`config.mk`:
```
export PLATFORM = asap7
export DESIGN_NAME = pixel_readout
export DESIGN_NICKNAME = d
export VERILOG_FILES = /design/src/rtl/pixel_readout.sv
export SDC_FILE = /design/constraint.sdc
export NUM_CORES = 1
export LEC_CHECK = 0
export BUFFER_PORTS_ARGS = -buffer_cell BUFx2_ASAP7_75t_R
export CAP_MARGIN = 5
export CELL_PAD_IN_SITES_DETAIL_PLACEMENT = 1
export CELL_PAD_IN_SITES_GLOBAL_PLACEMENT = 1
export CORE_AREA = 3 3 13.8 14
export CORNER = BC
export DETAILED_ROUTE_END_ITERATION = 7
export DIE_AREA = 0 0 16.8 17
export PLACE_DENSITY = 0.64
export SETUP_SLACK_MARGIN = 50.0
export SYNTH_ARGS = -nofsm -noshare
export SYNTH_HDL_FRONTEND = slang
export SYNTH_SLANG_ARGS = --single-unit
```
`constraint.sdc`:
```
# times in ps, capacitances in fF
create_clock -name clk -period 210 [get_ports clk]
set_input_delay 21 -clock clk [delete_from_list [all_inputs] [get_ports clk]]
set_output_delay 21 -clock clk [all_outputs]
set_load 10 [all_outputs]
```
`src/rtl/pixel_readout.sv`:
```
// Two-row pixel readout: captures one converted row per ADC strobe after an
// exposure, then streams the frame out over a valid/ready pixel port.
module pixel_readout #(
   parameter int unsigned DATA_W     = 8,
   parameter int unsigned ROW_PIXELS = 2
) (
   input  logic                           clk,
   input  logic                           reset,
   input  logic                           expose,
   input  logic                           erase,
   input  logic                           nre1,
   input  logic                           nre2,
   input  logic                           adc,
   input  logic [ROW_PIXELS*DATA_W-1:0]   adc_data,
   output logic [DATA_W-1:0]              pix_data,
   output logic                           pix_valid,
   input  logic                           pix_ready,
   output logic                           pix_last,
   output logic                           busy,
   output logic                           err,
   output logic                           overrun,
   input  logic                           err_clr
);

   localparam int unsigned NPIX  = 2 * ROW_PIXELS;
   localparam int unsigned ROW_W = ROW_PIXELS * DATA_W;
   localparam int unsigned IDX_W = $clog2(NPIX);
   localparam logic [IDX_W-1:0] LAST_IDX = IDX_W'(NPIX - 1);

   localparam logic [2:0] S_IDLE    = 3'd0;
   localparam logic [2:0] S_EXPOSE  = 3'd1;
   localparam logic [2:0] S_READ_R1 = 3'd2;
   localparam logic [2:0] S_READ_R2 = 3'd3;
   localparam logic [2:0] S_STREAM  = 3'd4;

   logic [2:0]        state_q, state_d;
   logic              adc_q;
   logic [ROW_W-1:0]  row0_q, row0_d;
   logic [ROW_W-1:0]  row1_q, row1_d;
   logic [IDX_W-1:0]  idx_q, idx_d, idx_inc;
   logic              expose_blk_q, expose_blk_d;
   logic [DATA_W-1:0] pix_data_d;
   logic              pix_valid_d, pix_last_d, busy_d, err_d, overrun_d;
   logic              err_set, ovr_set;
   logic              adc_edge;
   logic [DATA_W-1:0] pix_arr [NPIX];

   assign adc_edge = adc & ~adc_q;
   assign idx_inc  = idx_q + IDX_W'(1);

   // Flatten both row buffers into frame order: row0 pixels, then row1 pixels.
   always_comb begin
      for (int i = 0; i < int'(ROW_PIXELS); i++) begin
         pix_arr[i]              = row0_q[i*DATA_W +: DATA_W];
         pix_arr[i + ROW_PIXELS] = row1_q[i*DATA_W +: DATA_W];
      end
   end

   // Next-state and next-output logic.
   always_comb begin
      state_d      = state_q;
      row0_d       = row0_q;
      row1_d       = row1_q;
      idx_d        = idx_q;
      pix_data_d   = pix_data;
      pix_valid_d  = pix_valid;
      pix_last_d   = pix_last;
      err_set      = 1'b0;
      ovr_set      = 1'b0;
      // An expose seen during streaming must drop before it can start a new frame.
      expose_blk_d = expose_blk_q & expose;

      case (state_q)
         S_IDLE: begin
            if (adc_edge) err_set = 1'b1;
            if (expose && !erase && !expose_blk_q) state_d = S_EXPOSE;
         end
         S_EXPOSE: begin
            if (adc_edge) err_set = 1'b1;
            if (erase) state_d = S_IDLE;
            else if (!expose) state_d = S_READ_R1;
         end
         S_READ_R1: begin
            if (erase) begin
               state_d = S_IDLE;
               err_set = 1'b1;
            end else if (adc_edge) begin
               if (!nre1 && nre2) begin
                  row0_d  = adc_data;
                  state_d = S_READ_R2;
               end else begin
                  err_set = 1'b1;
               end
            end
         end
         S_READ_R2: begin
            if (erase) begin
               state_d = S_IDLE;
               err_set = 1'b1;
            end else if (adc_edge) begin
               if (!nre2 && nre1) begin
                  row1_d      = adc_data;
                  state_d     = S_STREAM;
                  idx_d       = '0;
                  pix_data_d  = row0_q[DATA_W-1:0];
                  pix_valid_d = 1'b1;
                  pix_last_d  = 1'b0;
               end else begin
                  err_set = 1'b1;
               end
            end
         end
         S_STREAM: begin
            if (expose) begin
               ovr_set      = 1'b1;
               expose_blk_d = 1'b1;
            end
            if (pix_valid && pix_ready) begin
               if (idx_q == LAST_IDX) begin
                  state_d     = S_IDLE;
                  pix_valid_d = 1'b0;
                  pix_last_d  = 1'b0;
                  idx_d       = '0;
               end else begin
                  idx_d      = idx_inc;
                  pix_data_d = pix_arr[idx_inc];
                  pix_last_d = (idx_inc == LAST_IDX);
               end
            end
         end
         default: begin
            state_d     = S_IDLE;
            pix_valid_d = 1'b0;
            pix_last_d  = 1'b0;
         end
      endcase

      busy_d    = (state_d != S_IDLE);
      err_d     = err_set | (err & ~err_clr);
      overrun_d = ovr_set | (overrun & ~err_clr);
   end

   // State, buffers and registered outputs.
   always_ff @(posedge clk or posedge reset) begin
      if (reset) begin
         state_q      <= S_IDLE;
         adc_q        <= 1'b0;
         row0_q       <= '0;
         row1_q       <= '0;
         idx_q        <= '0;
         expose_blk_q <= 1'b0;
         pix_data     <= '0;
         pix_valid    <= 1'b0;
         pix_last     <= 1'b0;
         busy         <= 1'b0;
         err          <= 1'b0;
         overrun      <= 1'b0;
      end else begin
         state_q      <= state_d;
         adc_q        <= adc;
         row0_q       <= row0_d;
         row1_q       <= row1_d;
         idx_q        <= idx_d;
         expose_blk_q <= expose_blk_d;
         pix_data     <= pix_data_d;
         pix_valid    <= pix_valid_d;
         pix_last     <= pix_last_d;
         busy         <= busy_d;
         err          <= err_d;
         overrun      <= overrun_d;
      end
   end

endmodule

```
### Word-level counts from Yosys, hierarchy flattened

Cells that the tools add are included.

* flip-flop bits (word level): 52
* output and inout port bits: 13
* word-level logic and storage cells: 108
* input bits: 25

* magnitude comparators: 1
* equal/unequal tests: 12
* add/subtract/negate cells: 1
* bitwise operators: 11
* reductions and logical operators: 20
* mux-type cells: 51

Operator list (count)
* 8-bit 2-to-1 mux: 7
* 3-bit 2-to-1 mux: 11
* 1-bit 2-to-1 mux: 21
* 8-bit binary-select mux with 2-bit select: 1
* 8-bit one-hot mux with 2 select lines: 1
* 3-bit one-hot mux with 5 select lines: 1
* 2-bit != test, second input constant: 6
* 6-bit AND reduction: 2
* 2-bit 2-to-1 mux: 5
* 5-bit AND reduction: 2
* 1-bit one-hot mux with 3 select lines: 3
* 4-bit AND reduction: 2
* 3-bit by 2-bit == test with 1-bit output, second input constant: 2
* 1-bit logical AND: 5
* 1-bit AND: 4
* 2-bit == test, second input constant: 2
* 1-bit zero test: 4
* 1-bit NOT: 4
* 2-bit one-hot mux with 2 select lines: 1
* 3-bit by 1-bit == test with 1-bit output, second input constant: 1
* 3-bit == test, second input constant: 1
* 3-bit >= comparator, second input constant: 1
* 3-bit zero test: 1
* 2-bit NOT with 3-bit output: 1
* other kinds (6): 7

### Logic depth before layout (Yosys ltp)

Gate-level depths: netlist of the first run.

* word-level depth: 8
* mapped depth: 7
* depth with buffers taken out: 4

### Least setup slack after synthesis of the first run

Ideal clock, no wire load.

* path type: reg2reg
* start: register state_q[0]
* end: register row0_q[0]
* cell stages (with the launch flop): 8
* path buffers: 3
* library setup time: 14.6 ps
* setup slack: 37.7 ps
* required time: 195.4 ps
* clock period less this slack: 172.3 ps
* data arrival time: 157.6 ps
* path through: DFFASRHQNx1 > BUFx6f > INVx2 > OR4x1 > BUFx3 > NOR2x2 > BUFx4f > OA21x2

* cells in the longest elaborated chain, start to end: 2

Ends and longest elaborated chain
* start, declared: RTL line 36 `logic [2:0] state_q, state_d;`
* start signal, assigned: RTL line 159 `state_q <= state_d;`
* 3-bit by 2-bit == test with 1-bit output: RTL line 73 `case (state_q)`
* 4-bit AND reduction (no source line)
* end signal, assigned: RTL line 161 `row0_q <= row0_d;`
* end, declared: RTL line 38 `logic [ROW_W-1:0] row0_q, row0_d;`

No other way between the ends.
A chain may end at the register's enable or synchronous reset.

### Worst setup path after layout of the first run

* start: register state_q[1]
* end: register row1_q[5]

* cells in the longest elaborated chain, start to end: 2

Ends and longest elaborated chain
* 3-bit by 2-bit == test with 1-bit output: RTL line 73
* 4-bit AND reduction (no source line)
* end signal, assigned: RTL line 162 `row1_q <= row1_d;`
* end, declared: RTL line 39 `logic [ROW_W-1:0] row1_q, row1_d;`

No other way between the ends.

==> metrics.txt, run 1 <==
run status=completed; Mapped Area=~42 sq um; P&R area growth vs syn=27.8%; hold_sp=expose; Reg clk slew, reported paths=22 ps; routed via count=roughly 3.2k; Compound-Gate Fraction of Synth Area=24.8%; Peak VDD IR=9560 uV; Primary FF master, synth=DFFASRHQNx1; Synth Warn #=1; M3 WL post-DR=~520 microns; CTS buffer count=5; critical path fanouts, max=8; sequential fraction of the synthesis area=a little under half; Critical-path top delay cell=OR5x2; Arr. time, crit path=around 210 ps; Max Cap Viol=0; Synth Instances=between 200 and 300; CTS tree=built; pin count of the biggest net entering global routing=53; Routed Wire Length=around 1.1 mm; Adder-Cell Fraction of Synth Area=0%; hold depth=3; Power Density=between 20000 and 30000 mW/mm^2; R2R depth=5; fillers=between 700 and 800; CP Capture Type=flop; CP Buf/Inv Count=2; GPL Wtd Cong=about 0.56; die width=roughly 17 microns; crit path time final=~170 ps; Placed Cells=around 460; HPWL after DPL=approximately 790 microns; M4 WL=slightly below 80 microns; relative slew slack=approximately three fifths; RSZ-0062 raised after global routing=true; drt drc=0; Final Setup Violations=0; first-pass GRT wire length=~1.7 mm; final hold viol count=0; WL per Instance=roughly 2.2 microns; clk sinks=between 50 and 60; commonest cells after routing, fill and taps aside=INVx1 (52), DFFASRHQNx1 (52), TIEHIx1 (52); delay-heaviest family, CP=simple AND/OR/NAND/NOR gates; CTS Root Cell=BUFx4; Port Buffers=37; synthesized area per cell=approximately 0.14 sq um; simple-gate share of the synthesized area=between 10% and 20%; final period utilization=82.3%; Tot GR Track Use=4.56%; Critical Path RT=about 250 ps; Rows=39; Least-Margin Pin Slew=about 130 ps; Top Ports=38; vias in the first global route=between 3k and 4k; NumNets Final=440; Final Skew=roughly 2.9 ps; CP Class=flop to flop; cell leakage power=around 31 nW; Non-Filler Instances=slightly below 500; crit-path max cell delay=49 ps; ANT cells=0; die height=17 microns; DRT iter0 DRCs=79; asr flop ratio synth=100%; Yosys reg bits=between 50 and 60; DIE AREA=286 sq um; Core ar.=~110 sq um; share of layout cells above drive strength 1=between 30% and 40%; Setup crit start=state_q[1]; main combinational cell family by area after synthesis=compound AO/OA/AOI/OAI gates; maximum clock frequency=between 5000 and 6000 MHz; post-synthesis cell type count=32; H-tree depth=2; CP startpoint kind=flop; Clk Latency, worst-skew pair=around 44 ps; DR vias/cell=between 6 and 7; CP Depth=5; fin. max-slew vios=0; M2 wire length=about 460 microns; crit-path cells=BUFx6f -> OR5x2 -> BUFx3 -> OR3x1 -> OA21x2; Reg2Reg Launch Point=state_q[1]; CTS Buffer Depth=2; Final TNS setup=0 ps; TritonRoute pass-1 iters=4; grt ovf=0; XOR/XNOR Fraction of Synth Area=0%; Starting Density=37.1%; antenna viol nets, final=0; Hold Crit Class=primary input to flop
-- state kept, by name (all words and copies together) (netlist names) --
register and flops:
adc_q 1, busy 1, err 1, expose_blk_q 1, idx_q 2, overrun 1
pix_data 8, pix_last 1, pix_valid 1, row0_q 16, row1_q 16, state_q 3
-- layer usage --
layer	up-vias	share of wire (%)	track usage (%)
M3	146	47	8.96
M4	32	7.1	1.46
M1	1213	-	-
M7	-	0	0
M6	0	0	0
M2	1820	41	10.2
M5	0	4.4	1.53
-- worst paths after layout --
path / end / slack [ps]
min in group asynchronous: row0_q[1] / 8
max in group asynchronous: state_q[1] / 170
worst max register to register: row1_q[5] / 37
worst min register to register: pix_last / 38
worst max-delay path: row1_q[5] / 37
worst min-delay path: overrun / 2
-- stage by stage --
step | hold slack, ps | cell area, sq um | setup slack, ps | util, % | total power [mW]
after floorplan | 11.0 | 44.6 | 41.7 | - | 0.996
after global placement | 25.3 | 48.8 | 24.0 | 43.1 | 1.13
after detailed placement | 25.6 | 48.8 | 22.8 | 43.1 | 1.14
after CTS | 0.656 | 52.6 | 39.2 | 46.5 | 1.41
after global routing | 0.315 | 53.6 | 35.1 | 47.4 | 1.48
final | 2.05 | 53.6 | 37.1 | 47.4 | 1.43
-- cells in the mapped netlist, types with 3 or more instances --
master,n,share of area [%]
AO211x2,3,1.7
OAI21x1,9,2.5
OA21x2,34,8.3
AO21x1,5,1.0
DFFASRHQNx1,52,47
OR4x1,3,0.73
NAND2x1,5,1.0
INVx1,54,5.6
BUFx3,5,1.0
OR3x1,38,7.9
AND2x2,5,1.0
AO32x1,18,5.0
NOR2x1,3,0.63
BUFx2,10,1.7
AO31x2,7,3.9
AND3x1,21,4.4
-- final cells by class --
cell class              count  area (sq um)  share of cell area [%]
tie cells                  52          2.27                    4.24
clock inverters             1        0.0875                   0.163
well taps                  78          2.27                    4.24
flip-flops and latches     52          19.7                    36.8
clock buffers               6         0.744                    1.39
multi-input cells         167          18.4                    34.3
repair buffers             81          7.58                    14.1
inverters                  56          2.55                    4.76
-- what timing repair did --
item	CTS	global route
hold buffers	5	0
endpoints found under the hold margin	3	0
pin swaps	16	11
gates cloned	2	1
resized for setup	18	8
endpoints found under the setup margin	47	50
setup buffers	17	6
-- worst register-to-register path: stages (launching register included) --
cell         delay [ps]
DFFASRHQNx1          45
BUFx6f               20
OR5x2                49
BUFx3                22
OR3x1                21
OA21x2               14
-- power breakdown --
part	internal [mW]	total (mW)	switching, mW
Clock	0.0928	0.212	0.119
Sequential	0.324	0.355	0.0318
Combinational	0.374	0.858	0.484
-- cell families after synthesis --
logic type	Yosys count
AOI/OAI and AO/OA	83
buffers and inverters	75
and+or+nand+nor	84
other	1
DFF	52
No activity file was read; power rests on OpenSTA's default activity.
==> run 2: changes to the inputs <==
clock period = 170 ps   (was 210 ps; I/O delays follow)
==> metrics.txt, run 2 (same netlist as run 1, synthesis figures left out) <==
run status=finished with violations (was completed); failing checks=negative hold slack, negative setup slack; fillers=781 (was 750); Critical Path RT=202 ps (was 251 ps); WL per Instance=2.16 microns (was 2.25 microns); Reg2Reg Launch Point=state_q[1] (unchanged); die width=16.8 microns (unchanged); critical path fanouts, max=9 (was 8); fin. max-slew vios=0 (unchanged); Final Skew=4.18 ps (was 2.85 ps); fin worst setup slack=-6.38 ps (was 37.1 ps); Starting Density=37.1% (unchanged); routed via count=3263 (was 3211); clk sinks=52 (unchanged); Net Sw Power=0.817 mW (was 0.635 mW); ANT cells=0 (unchanged); GPL Wtd Cong=0.565 (was 0.561); CTS buffer count=5 (unchanged); share of layout cells above drive strength 1=40.9% (was 37.6%); Logic pwr share=61.2% (was 60.2%); Placed Cells=463 (was 455); RSZ-0062 raised after global routing=true (unchanged); Final Setup Violations=25 (was 0); grt ovf=0 (unchanged); Rows=39 (unchanged); Non-Filler Instances=508 (was 493); Top Ports=38 (unchanged); TritonRoute pass-1 iters=3 (was 4); relative slew slack=74.5% (was 60.8%); Switching Share=45.2% (was 44.5%); delay-heaviest family, CP=compound AO/OA/AOI/OAI gates (was simple AND/OR/NAND/NOR gates); DIE AREA=286 sq um (unchanged); clock power share=14.5% (was 14.9%); top flop regs=row0_q (16), row1_q (16), pix_data (8) (unchanged); total power=1.81 mW (was 1.43 mW); CTS tree=built (unchanged); cell leakage power=31.5 nW (was 31.1 nW); HPWL after DPL=782 microns (was 787 microns); Routed Wire Length=1.10 mm (was 1.11 mm); first-pass GRT wire length=1.67 mm (was 1.66 mm); CP Capture Type=flop (unchanged); Hold Crit Class=primary input to async pin (was primary input to flop); Port Buffers=37 (unchanged); Sequential Power Share=24.2% (was 24.9%); pin count of the biggest net entering global routing=53 (unchanged); internal power=0.990 mW (was 0.790 mW); NumNets Final=454 (was 440); die height=17 microns (unchanged); CTS Buffer Depth=2 (unchanged); antenna viol nets, final=0 (unchanged); P&R area growth vs syn=32.3% (was 27.8%); crit-path max cell delay=46 ps (was 49 ps); vias in the first global route=3106 (was 3034); r2r endpoint=pix_data[0] (was row1_q[5]); DRT iter0 DRCs=69 (was 79); Critical-path top delay cell=DFFASRHQNx1 (was OR5x2); Power Density=32500 mW/mm^2 (was 26600 mW/mm^2); WHS=-0.187 ps (was 2.05 ps); CP Class=flop to flop (unchanged); maximum clock frequency=5670 MHz (was 5780 MHz); Clk Latency, worst-skew pair=46 ps (was 44 ps); Tot GR Track Use=4.53% (was 4.56%); CP startpoint kind=flop (unchanged); Peak VDD IR=12900 uV (was 9560 uV); crit-path cells=BUFx6f -> NAND2x2 -> AOI211x1 -> AO211x2 -> AO32x1 (was BUFx6f -> OR5x2 -> BUFx3 -> OR3x1 -> OA21x2); Arr. time, crit path=209 ps (was 214 ps); Max Cap Viol=0 (unchanged); Least-Margin Pin Slew=81.6 ps (was 125 ps); reg2reg setup slack=-6 ps (was 37 ps); DR vias/cell=6.42 (was 6.51); H-tree depth=2 (unchanged); Core ar.=113 sq um (unchanged); final period utilization=104% (was 82.3%); Final TNS setup=-86.2 ps (was 0 ps); CTS Root Cell=BUFx4 (unchanged); Reg clk slew, reported paths=24 ps (was 22 ps); R2R depth=5 (unchanged); commonest cells after routing, fill and taps aside=DFFASRHQNx1 (52), TIEHIx1 (52), BUFx2 (50) (was INVx1 (52), DFFASRHQNx1 (52), TIEHIx1 (52)); CP Buf/Inv Count=1 (was 2); drt drc=0 (unchanged); crit path time final=176 ps (was 173 ps); final hold viol count=1 (was 0)
==> run 2: changes by cell type in the layout (fill, tap and decap cells not counted), moves of 5 or more <==
cell / delta
BUFx6f: +12
BUFx3: -5
BUFx2: +8
INVx1: -6
INVx2: +6
==> run 2: layout make-up <==
class,count,area [sq um],share of cell area (%)
Sequential cell,52,19.7,35.5
Multi-Input combinational cell,167,18.4,33.1
Timing Repair Buffer,95,9.21,16.6
Inverter,56,2.62,4.73
Tap cell,78,2.27,4.10
Tie cell,52,2.27,4.10
Clock inverter,3,0.539,0.971
Clock buffer,5,0.510,0.919
==> run 2: how the worst max path moves through the flow <==
stage / cells after the start / slack [ps] / to / from
final: 5 / -6 / pix_data[0] / state_q[1]
after global placement: 5 / -0.7 / row1_q[15] / state_q[1]
after floorplan: 7 / 2 / row0_q[0] / state_q[0]
after global routing: 5 / -10 / pix_data[0] / state_q[1]
after detailed placement: 5 / -3 / row1_q[0] / state_q[1]
after CTS: 5 / -4 / row1_q[5] / state_q[0]
==> run 2: timing repair <==
| action | CTS | global route |
|---|---|---|
| endpoints found under the setup margin | 64 | 64 |
| setup buffers | 7 | 3 |
| hold buffers | 24 | 0 |
| pin swaps | 32 | 4 |
| cloned | 2 | 1 |
| gates resized for setup | 52 | 7 |
| endpoints found under the hold margin | 84 | 0 |
==> run 2: through the flow <==
step                      cell area (sq um)  setup WS (ps)  util, %  hold slack (ps)
after floorplan                        44.9           2.11        -             7.03
after global placement                 50.0         -0.683     44.2             21.6
after detailed placement               50.0          -2.59     44.2             21.9
after CTS                              55.1          -3.76     48.7             2.19
after global routing                   55.5          -9.56     49.1          0.00284
final                                  55.5          -6.38     49.1           -0.187
==> run 2: layer usage <==
| layer | vias up | global-route usage (%) | wire length [microns] |
|---|---|---|---|
| M1 | 1242 | - | - |
| M2 | 1843 | 10.1 | 448 |
| M3 | 146 | 8.55 | 502 |
| M4 | 32 | 1.58 | 82 |
| M5 | 0 | 1.95 | 65 |
| M6 | 0 | 0 | 0 |
| M7 | - | 0 | 0 |
==> run 2: tightest hold or removal path, stage by stage <==
cell	delay [ps]
BUFx2	10
BUFx2	12
INVx1	6
BUFx6f	24
==> run 2: power by group through the flow <==
| stage | clock, mW | combinational [mW] | sequential [mW] |
|---|---|---|---|
| after global placement | 0 | 0.973 | 0.443 |
| after global routing | 0.278 | 1.16 | 0.442 |
| after detailed placement | 0 | 0.978 | 0.445 |
| after CTS | 0.269 | 1.09 | 0.435 |
| final | 0.262 | 1.11 | 0.438 |
| after floorplan | 0 | 0.797 | 0.439 |
==> run 3: changes to the inputs <==
ABC_AREA = 1   (was unset)
CORE_AREA = 3 3 13.9 14.1   (was 3 3 13.8 14)
DIE_AREA = 0 0 16.9 17.1   (was 0 0 16.8 17)
==> metrics.txt, run 3 <==
run status=finished with violations (unchanged); failing checks=negative setup slack (was negative hold slack, negative setup slack); pin count of the biggest net entering global routing=53 (unchanged); r2r endpoint=row0_q[15] (was pix_data[0]); Synth area leader=DFFASRHQNx1 (unchanged); CTS Root Cell=BUFx4 (unchanged); most frequent cell after synthesis=DFFASRHQNx1 (was INVx1); maximum clock frequency=5420 MHz (was 5670 MHz); sequential fraction of the synthesis area=45.7% (was 47.0%); Top Ports=38 (unchanged); CP Capture Type=flop (unchanged); final hold viol count=0 (was 1); reg2reg setup slack=-14 ps (was -6 ps); crit-path max cell delay=49 ps (was 46 ps); fillers=846 (was 781); commonest cells in the synthesized netlist=DFFASRHQNx1 (52), NOR2x1 (45), NAND2x1 (40), INVx1 (37), OAI21x1 (36) (was INVx1 (54), DFFASRHQNx1 (52), OR3x1 (38), OA21x2 (34), AND3x1 (21)); HPWL after DPL=738 microns (was 782 microns); RSZ-0062 raised after global routing=true (unchanged); Max Cap Viol=0 (unchanged); Power Density=22600 mW/mm^2 (was 32500 mW/mm^2); H-tree depth=2 (unchanged); fin. max-slew vios=0 (unchanged); Yosys reg bits=52 (unchanged); post-synthesis cell type count=26 (was 32); Least-Margin Pin Slew=95.1 ps (was 81.6 ps); Synth Instances=302 (was 295); cell leakage power=40.8 nW (was 31.5 nW); Synth Warn #=1 (unchanged); Clk Latency, worst-skew pair=47 ps (was 46 ps); GPL Wtd Cong=0.553 (was 0.565); crit-path cells=BUFx6f -> INVx4 -> NOR2x2 -> NAND3x2 -> NOR2x2 -> BUFx6f -> NOR2x1 -> AO21x1 (was BUFx6f -> NAND2x2 -> AOI211x1 -> AO211x2 -> AO32x1); ANT cells=0 (unchanged); crit path time final=184 ps (was 176 ps); Placed Cells=493 (was 463); clk sinks=52 (unchanged); Critical Path RT=203 ps (was 202 ps); Final Skew=4.42 ps (was 4.18 ps); grt ovf=0 (unchanged); Final Setup Violations=46 (was 25); CTS buffer count=5 (unchanged); Critical-path top delay cell=DFFASRHQNx1 (unchanged); Arr. time, crit path=217 ps (was 209 ps); Mapped Area=43.1 sq um (was 42.0 sq um); Reg2Reg Launch Point=state_q[2] (was state_q[1]); CP startpoint kind=flop (unchanged); Synth area leaders=DFFASRHQNx1 (46%), OAI21x1 (9.7%), NOR2x1 (9.1%) (was DFFASRHQNx1 (47%), OA21x2 (8.3%), OR3x1 (7.9%)); critical path fanouts, max=7 (was 9); WL per Instance=1.80 microns (was 2.16 microns); P&R area growth vs syn=47.8% (was 32.3%); vias in the first global route=3292 (was 3106); Routed Wire Length=1.06 mm (was 1.10 mm); synthesized area per cell=0.143 sq um (was 0.142 sq um); relative slew slack=70.3% (was 74.5%); die width=16.9 microns (was 16.8 microns); share of layout cells above drive strength 1=45.5% (was 40.9%); Primary FF master, synth=DFFASRHQNx1 (unchanged); drt drc=0 (unchanged); CP Class=flop to flop (unchanged); TritonRoute pass-1 iters=3 (unchanged); hold depth=5; Tot GR Track Use=4.42% (was 4.53%); total power=1.44 mW (was 1.81 mW); antenna viol nets, final=0 (unchanged); die height=17.1 microns (was 17 microns); top flop regs=row0_q (16), row1_q (16), pix_data (8) (unchanged); commonest cells after routing, fill and taps aside=BUFx2 (71), DFFASRHQNx1 (52), TIEHIx1 (52), BUFx3 (52), NAND2x1 (38) (was DFFASRHQNx1 (52), TIEHIx1 (52), BUFx2 (50)); hold_sp=pix_ready; DRT iter0 DRCs=41 (was 69); Port Buffers=37 (unchanged); NumNets Final=532 (was 454); final period utilization=109% (was 104%); most common cell after layout, fill and taps aside=BUFx2; R2R depth=8 (was 5); routed via count=3299 (was 3263); Peak VDD IR=11100 uV (was 12900 uV); asr flop ratio synth=100% (unchanged); DR vias/cell=5.61 (was 6.42); WHS Endpoint=state_q[2]; fin worst setup slack=-14.5 ps (was -6.38 ps); DIE AREA=289 sq um (was 286 sq um); Reg clk slew, reported paths=26 ps (was 24 ps); Hold Crit Class=primary input to flop (was primary input to async pin); CTS tree=built (unchanged); Non-Filler Instances=588 (was 508); CTS Buffer Depth=2 (unchanged); final core occ=54.3% (was 49.1%); Rows=40 (was 39); Starting Density=36.8% (was 37.1%); first-pass GRT wire length=1.67 mm (about the same); Core ar.=117 sq um (was 113 sq um); Yosys top cell area share=45.7% (was 47.0%)
run 3: cell count changes in the layout (fill, tap and decap cells not counted), sizes merged, moves of 17 or more:
cell	change
OR3	-38
NAND2	+41
AO32	-18
OAI21	+27
INV	-17
BUF	+65
NOR2	+44
OA21	-17
run 3: worst max path at each step:
stage	from	end	slack [ps]	cells past startpoint
2_1_floorplan	state_q[0]	pix_data[0]	-2	8
3_3_place_gp	state_q[1]	busy	-9	9
3_5_place_dp	state_q[1]	busy	-11	9
4_1_cts	state_q[1]	pix_data[3]	-10	8
5_1_grt	state_q[1]	pix_data[3]	-19	8
6_report	state_q[2]	row0_q[15]	-14	8
run 3: layout make-up:
type | count | area (sq um) | share of cell area (%)
timing repair buffer | 160 | 15.1 | 23.7
inverter | 39 | 1.98 | 3.11
tap | 80 | 2.33 | 3.66
clock buffer | 5 | 0.510 | 0.801
multi-input combinational | 197 | 21.3 | 33.4
sequential | 52 | 19.7 | 30.9
clock inverter | 3 | 0.525 | 0.824
tie | 52 | 2.27 | 3.57
run 3: report_power, final:
group | leakage [nW] | internal (mW) | switching, mW
Clock | 0.627 | 0.0875 | 0.175
Combinational | 33.8 | 0.302 | 0.336
Sequential | 6.33 | 0.487 | 0.0553
Total | 40.8 | 0.876 | 0.566
run 3: layer usage:
layer | part of all wire (%) | routed length [microns] | global-route usage, % | vias to the layer above
M7 | 0 | 0 | 0 | -
M6 | 0 | 0 | 0 | 0
M5 | 4.0 | 42 | 1.50 | 0
M4 | 5.9 | 62 | 1.41 | 25
M3 | 48 | 507 | 8.40 | 88
M2 | 42 | 444 | 10.2 | 1868
M1 | - | - | - | 1318
run 3: cells by family (layout without fill, tap and decap cells):
kind of cell | count (synthesis) | in the layout | synth area share (%)
compound gates | 82 | 82 | 20.9
other cells | 1 | 52 | 0.101
xor+xnor | 1 | 1 | 0.372
buf+inv | 53 | 207 | 7.41
simple gates | 113 | 114 | 25.5
flops | 52 | 52 | 45.7
run 3: stage by stage:
stage	setup TNS [ps]	worst slack (ps)	cell area, sq um	hold slack, ps
4_1_cts	-366	-10.4	61.6	2.88
6_report	-463	-14.5	63.7	5.17
5_1_grt	-710	-19.1	63.7	4.04
2_1_floorplan	-41.5	-2.37	45.8	7.03
3_3_place_gp	-206	-9.38	53.0	21.9
3_5_place_dp	-281	-11.3	53.0	21.9
run 3: critical path, delay by kind of cell (launching register included):
kind | cells | cell delay [ps]
buf+inv | 3 | 49
simple gates | 4 | 54
flops | 1 | 49
compound gates | 1 | 12
run 3: timing repair:
item / CTS / global route
setup buffers: 25 / 12
hold buffers: 43 / 1
hold endpoints to repair: 89 / 10
gates cloned: 4 / 2
endpoints found under the setup margin: 64 / 64
gates resized for setup: 65 / 20
pin swaps: 14 / 9
